**src/rtl/mux8way_rr.sv**
```systemverilog
// Eight valid/ready lanes gathered round-robin onto one registered output with a source-lane tag.
// Latency 1 cycle; a stalled output (saida_valid & !saida_ready) clears in_ready and freezes the pointer.
module mux8way_rr #(
  parameter int WIDTH = 8
) (
  input  logic               clk,
  input  logic               rst,
  input  logic [7:0]         in_valid,
  input  logic [8*WIDTH-1:0] in_data,
  output logic [7:0]         in_ready,
  output logic [WIDTH-1:0]   saida,
  output logic [2:0]         saida_sel,
  output logic               saida_valid,
  input  logic               saida_ready
);

  logic [2:0] ptr;
  logic       load;
  logic       gnt_vld;
  logic [2:0] gnt_idx;
  logic [2:0] cand;

  assign load = !saida_valid | saida_ready;

  // Walk offsets from the far end back to ptr so the nearest requester wins.
  always_comb begin
    gnt_vld = 1'b0;
    gnt_idx = 3'd0;
    cand    = 3'd0;
    for (int i = 7; i >= 0; i--) begin
      cand = ptr + 3'(i);
      if (in_valid[cand]) begin
        gnt_vld = 1'b1;
        gnt_idx = cand;
      end
    end
  end

  always_comb begin
    in_ready = 8'h00;
    if (load && gnt_vld && !rst) begin
      in_ready = 8'h01 << gnt_idx;
    end
  end

  always_ff @(posedge clk or posedge rst) begin
    if (rst) begin
      saida       <= '0;
      saida_sel   <= 3'd0;
      saida_valid <= 1'b0;
      ptr         <= 3'd0;
    end else if (load) begin
      if (gnt_vld) begin
        saida       <= in_data[gnt_idx*WIDTH +: WIDTH];
        saida_sel   <= gnt_idx;
        saida_valid <= 1'b1;
        ptr         <= gnt_idx + 3'd1;
      end else begin
        saida_valid <= 1'b0;
      end
    end
  end

endmodule

```
**config.mk**
```make
export PLATFORM = asap7
export DESIGN_NAME = mux8way_rr
export DESIGN_NICKNAME = d
export VERILOG_FILES = /design/src/rtl/mux8way_rr.sv
export SDC_FILE = /design/constraint.sdc
export NUM_CORES = 1
export LEC_CHECK = 0
export ABC_AREA = 1
export BUFFER_PORTS_ARGS = -buffer_cell BUFx2_ASAP7_75t_R
export CAP_MARGIN = 20
export CORE_UTILIZATION = 50
export CORNER = BC
export DETAILED_ROUTE_END_ITERATION = 10
export GPL_TIMING_DRIVEN = 0
export MAX_ROUTING_LAYER = M5
export PLACE_DENSITY_LB_ADDON = 0.15
export SYNTH_ARGS = -nofsm -noshare
export SYNTH_HDL_FRONTEND = slang
export SYNTH_SLANG_ARGS = --single-unit
```
**constraint.sdc**
```tcl
# times in ps, capacitances in fF
create_clock -name clk -period 640 [get_ports clk]
set_clock_uncertainty 20 [all_clocks]
set_input_delay 192 -clock clk [delete_from_list [all_inputs] [get_ports clk]]
set_output_delay 192 -clock clk [all_outputs]
set_load 3 [all_outputs]
```
After elaboration in Yosys (flattened, before gate mapping)
Index checks and enable logic that the tools add are counted.

storage, ports and cells
  output and inout bits = 20
  register bits = 15
  word-level logic and storage cells = 62

cells by class
  add/subtract/negate cells = 8
  bitwise operators = 1
  magnitude comparators = 8
  reductions and logical operators = 5
  shifts and indexed selects = 2
  multiplexer cells = 34

operators by type and width
  operator               number
  $shiftx A64 B7 Y8      1
  $lt A3 B4 Y1 const B   8
  $bmux W1 S3            8
  $mux W3                8
  $mux W1                17
  $add A3 B3 Y3 const B  4
  $mux W8                1
  $shl A1 B3 Y8 const A  1
  $add A3 B1 Y3 const B  2
  $add A3 B2 Y3 const B  2
  $logic_and A1 B1 Y1    2
  $logic_not A1 Y1       2
  $reduce_and A2 Y1      1
  $or A1 B1 Y1           1

Logic depth before layout (Yosys ltp)
Gate-level depths: netlist of the first run.

  depth in word-level cells = 14
  mapped depth = 19
  gate-level depth less buffers = 16

Worst setup path after synthesis of the first run
Ideal clock, no wire load.

  path type = input to output
  from = in in_valid[4]
  to = out in_ready[1]
  stages = 13
  data required time = 428.0 ps
  setup slack = 31.4 ps
  path buffers = 0
  arrival = 396.6 ps
  cells stage by stage = INVx1 -> NOR2x1 -> OAI21x1 -> AOI21x1 -> NOR2x2 -> NAND2x2 -> INVx3 -> AND3x1 -> NAND2x1 -> OAI21x1 -> NOR2x2 -> NAND2x2 -> NOR2x1

between the ends
  word-level cells in the longest chain between the ends = 13
  elaborated cells on any way between the ends = 36
  classes of those cells = 1 x shift; 33 x mux; 2 x reduce/logical

ends and longest elaborated chain
  what                              line  text
  start, declared                   8     input logic [7:0] in_valid,
  $bmux W1 S3                       32    if (in_valid[cand]) begin
  $mux W1 (implied by the code)     32
  $mux W1 (8 in a row)              32
  $logic_and A1 B1 Y1 (2 in a row)  41    if (load && gnt_vld && !rst) begin
  $mux W8 (*)                       41
  end, declared                     10    output logic [7:0] in_ready,

Mark *: on every way between the ends. The rest lies on a longest branch, timed or not. The select of a mux whose other input is x is not followed.

Worst setup path in the final report of the first run
  from = in in_valid[6]
  to = out in_ready[0]

The elaborated chain is that of the path after synthesis.

==> summary.md, run 1 <==
| Metric | Value |
|---|---|
| Layout area overhead | 26.16% |
| Clock slew seen by the registers of the worst setup and hold paths | ~19 ps |
| FILL cells | between 500 and 600 |
| CTS H-tree depth | 1 |
| Row count | 34 |
| Slew Viols, Final | 0 |
| Critical Setup Path Class | primary input to primary output |
| Overall global routing resource usage | about an eighth |
| Die Y | between 10 and 15 um |
| Final wirelength | between 1000 and 1500 um |
| Clock latency on the worst-skew pair | roughly 31 ps |
| Post-layout min period | 630.4 ps |
| Pre-Repair DR Iteration Count | 4 |
| DP Wirelength | roughly 860 um |
| Final worst slack | around 9.6 ps |
| Worst Hold Class | flop to flop |
| CTS tree | built |
| Via count | between 3000 and 4000 |
| Vias per std cell | just over 6 |
| Slew headroom | between 60% and 70% |
| Core footprint | approximately 87 um2 |
| Startpoint types | primary input |
| Routed Antenna Nets | 0 |
| First DRT Iteration DRCs | between 60 and 70 |
| CP Data Arrival Time | ~420 ps |
| Critical path's most frequent cell | NAND2x1 |
| #FFs+latches synth | 15 |
| Yosys warnings | 1 |
| Least-Margin Pin Slew | 112.7 ps |
| M3 wire length | approximately 450 um |
| Syn Inst Count | roughly 420 |
| # nets final | 624 |
| Clk root buf | BUFx2 |
| Starting Density | 51.98% |
| Largest net degree at the start of global routing | 18 |
| Mean Syn Cell Area | around 0.11 um2 |
| Most frequent cells in the layout | 97 x BUFx2, 85 x NAND2x1, 54 x OAI21x1, 38 x INVx1, 36 x AOI21x1 |
| N_diodes | 0 |
| Max_cap viols | 0 |
| Slowest stage delay, CP | 20 ps |
| DR WL M4 | ~75 um |
| Number of I/O port buffers | between 90 and 100 |
| Drt wl/cell | about 1.7 um |
| Fmax | 1586 MHz |
| Io pins | 95 |
| Final setup fails | 0 |
| Grt total ovfl | 0 |
| Clock Sinks | 15 |
| RSZ-0062 raised after global routing | no |
| Placer Congestion | 0.6354 |
| Vias in the first global route | roughly 3800 |
| Worst EP required | between 400 and 500 ps |
| Chip width | between 10 and 15 um |
| Tcrit/Tclk final | roughly 98% |
| Most common cell after layout, fill and taps aside | BUFx2 |
| CTS buffer count | 3 |
| Critical path, cell by cell | BUFx2 -> INVx1 -> OAI21x1 -> NAND2x1 -> AOI21x1 -> NOR2x2 -> NAND2x2 -> NAND2x1 -> INVx1 -> OAI21x1 -> NAND2x1 -> BUFx6f -> INVx3 -> NOR2x2 -> AND3x1 -> BUFx3 |
| First-pass GRT wire length | between 1500 and 2000 um |
| Final Hold Viols | 0 |
| CP max stage cell | NAND2x1 |
| Drt drc | 0 |
| Status | completed |
| Fraction of layout cells with a size suffix above 1 | 41.24% |
| Pre-CTS setup slack | -21.29 ps |
| CP max FO | 6 |
| CTS Buffer Depth | 2 |
| WHS | 28.24 ps |
| CP endpoint kind | primary output |
| Mapped cell area | roughly 45 um2 |
| Final core occ | approximately two thirds |
| M2 WL | 429 um |
| Post-synthesis cell type count | 27 |
| Register area share after synthesis | roughly an eighth |
| Die area | ~130 um2 |
## cell type report
class	count	area (um2)	share of cell area, %
Multi-Input combinational cell	332	34.82	61.20
Tie cell	15	0.6561	1.153
Inverter	51	2.508	4.408
Tap cell	68	1.983	3.485
Timing Repair Buffer	108	8.179	14.38
Buffer	23	2.610	4.587
Sequential cell	15	5.686	9.995
Clock buffer	4	0.4520	0.7945
## Yosys cell counts (all sizes together)
cell type | instances | area, um2
OA211 | 1 | 0.1166
NAND2 | 100 | 9.448
AOI21 | 36 | 4.199
NOR2 | 31 | 2.887
AND4 | 1 | 0.1021
TIEHI | 1 | 0.04374
AND2 | 32 | 2.799
BUF | 23 | 2.406
OAI21 | 54 | 6.299
AO21 | 13 | 1.137
DFFASRHQN | 15 | 5.686
XOR2 | 4 | 0.6561
XNOR2 | 2 | 0.3353
OA21 | 20 | 2.041
AND3 | 22 | 1.925
INV | 51 | 2.449
NAND3 | 16 | 2.566
## stage by stage
stage,area (um2),TNS [ps],instances
detailed placement,54.54,-107.8,598
global route,56.89,0,616
floorplan,45.71,0,436
finish,56.89,0,616
CTS,55.75,-0.3791,608
global placement,54.54,-86.83,598
## state kept, by name, indices dropped and copies added (netlist names)
name / cells
saida_sel: 3
saida: 8
saida_valid: 1
ptr: 3
## worst max-delay path: cells and delay by family
family | cells | cell delay [ps]
simple gates | 7 | 100
buf+inv | 6 | 72
compound gates | 3 | 48
## path summary, 6_finish.rpt
path / startpoint / to / slack [ps] / cells after the start
setup / recovery: in_valid[6] / in_ready[0] / 10 / 16
hold reg to reg: saida_sel[0] / saida_sel[0] / 28 / 2
setup reg to reg: ptr[0] / saida[0] / 278 / 18
min in group asynchronous: rst / saida_sel[2] / 163 / 2
max in group asynchronous: rst / ptr[1] / 413 / 2
hold / removal: saida_sel[0] / saida_sel[0] / 28 / 2
## per-layer routing
layer | up-vias | share of wire [%] | GRT usage [%]
M1 | 1589 | - | -
M2 | 2002 | 42 | 23.81
M3 | 196 | 44 | 17.75
M4 | 56 | 7.4 | 1.464
M5 | 0 | 5.9 | 2.813
M6 | 0 | 0 | -
M7 | - | 0 | -
## cells by family after synthesis
family / Yosys count / synth area share (%)
XOR/XNOR: 6 / 2.199
buffers and inverters: 74 / 10.77
other: 1 / 0.09699
AO/OA/AOI/OAI: 124 / 30.59
AND/OR/NAND/NOR: 202 / 43.74
flip-flops: 15 / 12.61
## timing repair
action,CTS,global route
setup endpoints to repair,8,6
resized for setup,6,13
hold buffers,0,0
setup buffers,6,8
pin swaps,5,18
endpoints found under the hold margin,0,0
Power of run 1 is left out: the tool's default activity adds up to more than one toggle a clock period on the data nets, which glitch-free logic cannot reach.
==> run 2: changes to the inputs <==
==> constraint.sdc (replaced) <==
# times in ps, capacitances in fF
create_clock -name clk -period 640 [get_ports clk]
set_clock_uncertainty 20 [all_clocks]
set_input_delay 128 -clock clk [delete_from_list [all_inputs] [get_ports clk]]
set_output_delay 128 -clock clk [all_outputs]
set_load 3 [all_outputs]
==> run 2 against run 1 <==
Compared with the run above:
- critical path depth down 1
- core utilization fell by 2.2 points
- routed wire length is 2.4% lower
- die area did not move
- register-to-register slack better by 6 ps
- via count shrank 1.5%
- sequential share of layout area increased by 0.34 points
- hold slack got worse by 0.27 ps
- flip-flop and latch count stayed put
- cell area decreased by 3.3%
- first-iteration DRC count is 19% lower
==> summary.md, run 2 (synthesized netlist as in run 1, its figures left out) <==
| Metric | Value |
|---|---|
| Status | completed |
| CTS H-tree depth | 1 |
| Critical path's most frequent cell | NAND2x1 |
| Routed Antenna Nets | 0 |
| R2r setup slk | 283 ps |
| Hold Startpoint | saida_sel[0] |
| Via count | 3785 |
| R2R depth | 16 |
| Worst EP required | roughly 490 ps |
| Vias per std cell | approximately 6.3 |
| Core footprint | just under 90 um2 |
| Cts hold-fix bufs | 0 |
| Startpoint types | primary input |
| Drt wl/cell | about 1.6 um |
| CP Data Arrival Time | 384 ps |
| Pre-Repair DR Iteration Count | 4 |
| CP endpoint kind | primary output |
| CTS buffer count | 3 |
| # nets final | a little over 600 |
| Clock slew seen by the registers of the worst setup and hold paths | around 19 ps |
| Die area | 132.2 um2 |
| Most common cell after layout, fill and taps aside | BUFx2 |
| Fraction of layout cells with a size suffix above 1 | between 30% and 40% |
| Critical path startpoint | in_valid[1] |
| FILL cells | 549 |
| Io pins | between 90 and 100 |
| Post-cts sizing count | 0 |
| First-pass GRT wire length | between 1500 and 2000 um |
| Layout area overhead | 21.95% |
| Final Hold Viols | 0 |
| Hold path endpoint | saida_sel[0] |
| Row count | 34 |
| Area of the multi-input gates | between 30 and 40 um2 |
| Pre-CTS setup slack | approximately 110 ps |
| Largest reg by FF count | saida |
| CP max stage cell | NOR2x2 |
| CTS tree | built |
| Critical Setup Path Class | primary input to primary output |
| CTS Buffer Depth | 2 |
| Final worst slack | roughly 110 ps |
| Grt total ovfl | 0 |
| Tcrit/Tclk final | between 80 and 90% |
| M3 wire length | ~440 um |
| Die Y | ~11 um |
| Slew headroom | 66.01% |
| Overall global routing resource usage | 12.09% |
| DR WL M4 | approximately 75 um |
| Most frequent cells in the layout | 102 x BUFx2, 88 x NAND2x1, 54 x OAI21x1, 41 x INVx1, 36 x AOI21x1 |
| Vias in the first global route | between 3000 and 4000 |
| Final setup fails | 0 |
| Least-Margin Pin Slew | about 110 ps |
| Post-CTS setup buffer count | 0 |
| Fin Setup TNS | 0 ps |
| FF-to-FF Start | ptr[0] |
| Register area | approximately 5.7 um2 |
| Clk root buf | BUFx2 |
| Fmax | between 1500 and 2000 MHz |
| Hold path depth | 2 |
| Biggest regs | saida x8, ptr x3, saida_sel x3 |
| Max reg flops | 8 |
| Final Non-Filler Cells | 602 |
| CP max FO | 10 |
| Slew Viols, Final | 0 |
| First DRT Iteration DRCs | 51 |
| Largest net degree at the start of global routing | 18 |
| Slowest stage delay, CP | between 40 and 50 ps |
| Clock Sinks | 15 |
| RSZ-0062 raised after global routing | no |
| Reg-to-reg endpoint | saida[0] |
| N_diodes | 0 |
| Drt drc | 0 |
| CP delay by family, top | simple AND/OR/NAND/NOR gates |
| Worst Hold Class | flop to flop |
| Crit path buf inv count | 3 |
| DP Wirelength | around 860 um |
| Number of I/O port buffers | 94 |
| M2 WL | 422 um |
| Final wirelength | around 990 um |
| Post-layout min period | between 500 and 600 ps |
| Placed Cells | roughly 600 |
| Chip width | between 10 and 15 um |
| Critical path, cell by cell | BUFx2 -> NAND2x1 -> OAI21x1 -> NAND2x1 -> AOI21x1 -> NOR2x2 -> NAND2x2 -> INVx3 -> AND3x1 -> NAND2x1 -> OAI21x1 -> NOR2x2 -> NAND2x2 -> NOR2x1 -> BUFx2 |
| Starting Density | roughly half |
| Max_cap viols | 0 |
| Clock latency on the worst-skew pair | around 31 ps |
| Placer Congestion | 0.6354 |
-- run 2: cell types whose count changed in the layout (fill, tap and decap cells not counted), sizes merged --
cell  previous run  this run
BUF            135       121
-- run 2: stage by stage --
step	hold slack, ps	utilization (%)	area (um2)
finish	27.97	63.40	55.00
global placement	27.68	62.87	54.54
detailed placement	27.86	62.87	54.54
CTS	28.31	63.40	55.00
global route	30.66	63.40	55.00
floorplan	36.29	-	45.71
-- run 2: layout make-up --
cell class,instances,share of cell area (%)
flip-flops and latches,15,10.34
well taps,68,3.606
clock buffers,4,0.8218
plain buffers,23,4.374
repair buffers,94,12.46
inverters,51,4.454
tie cells,15,1.193
multi-input cells,332,62.75
-- run 2: worst max path at each step --
stage	endpoint	slack, ps	cells after the start
floorplan	in_ready[1]	159	13
global placement	in_ready[3]	111	15
detailed placement	in_ready[2]	107	15
CTS	in_ready[2]	106	15
global route	in_ready[2]	96	15
finish	in_ready[2]	108	15
-- run 2: routing by layer --
layer | part of all wire [%] | global-route usage (%)
M2 | 42 | 23.63
M3 | 44 | 17.29
M4 | 7.6 | 1.614
M5 | 5.9 | 2.813
M6 | 0 | -
M7 | 0 | -
-- run 2: worst reg2reg max path, stage delays in order (launching register included) --
cell and delay (ps):
DFFASRHQNx1 45, BUFx6f 21, BUFx3 28, OAI21x1 20, NAND2x1 13, AOI21x1 18
NOR2x2 19, NAND2x2 17, INVx3 10, AND3x1 14, NAND2x1 14, OAI21x1 29
INVx2 17, AND2x2 18, BUFx6f 17, OAI21x1 16, NAND2x2 11
Power of run 2 is left out for the same reason.
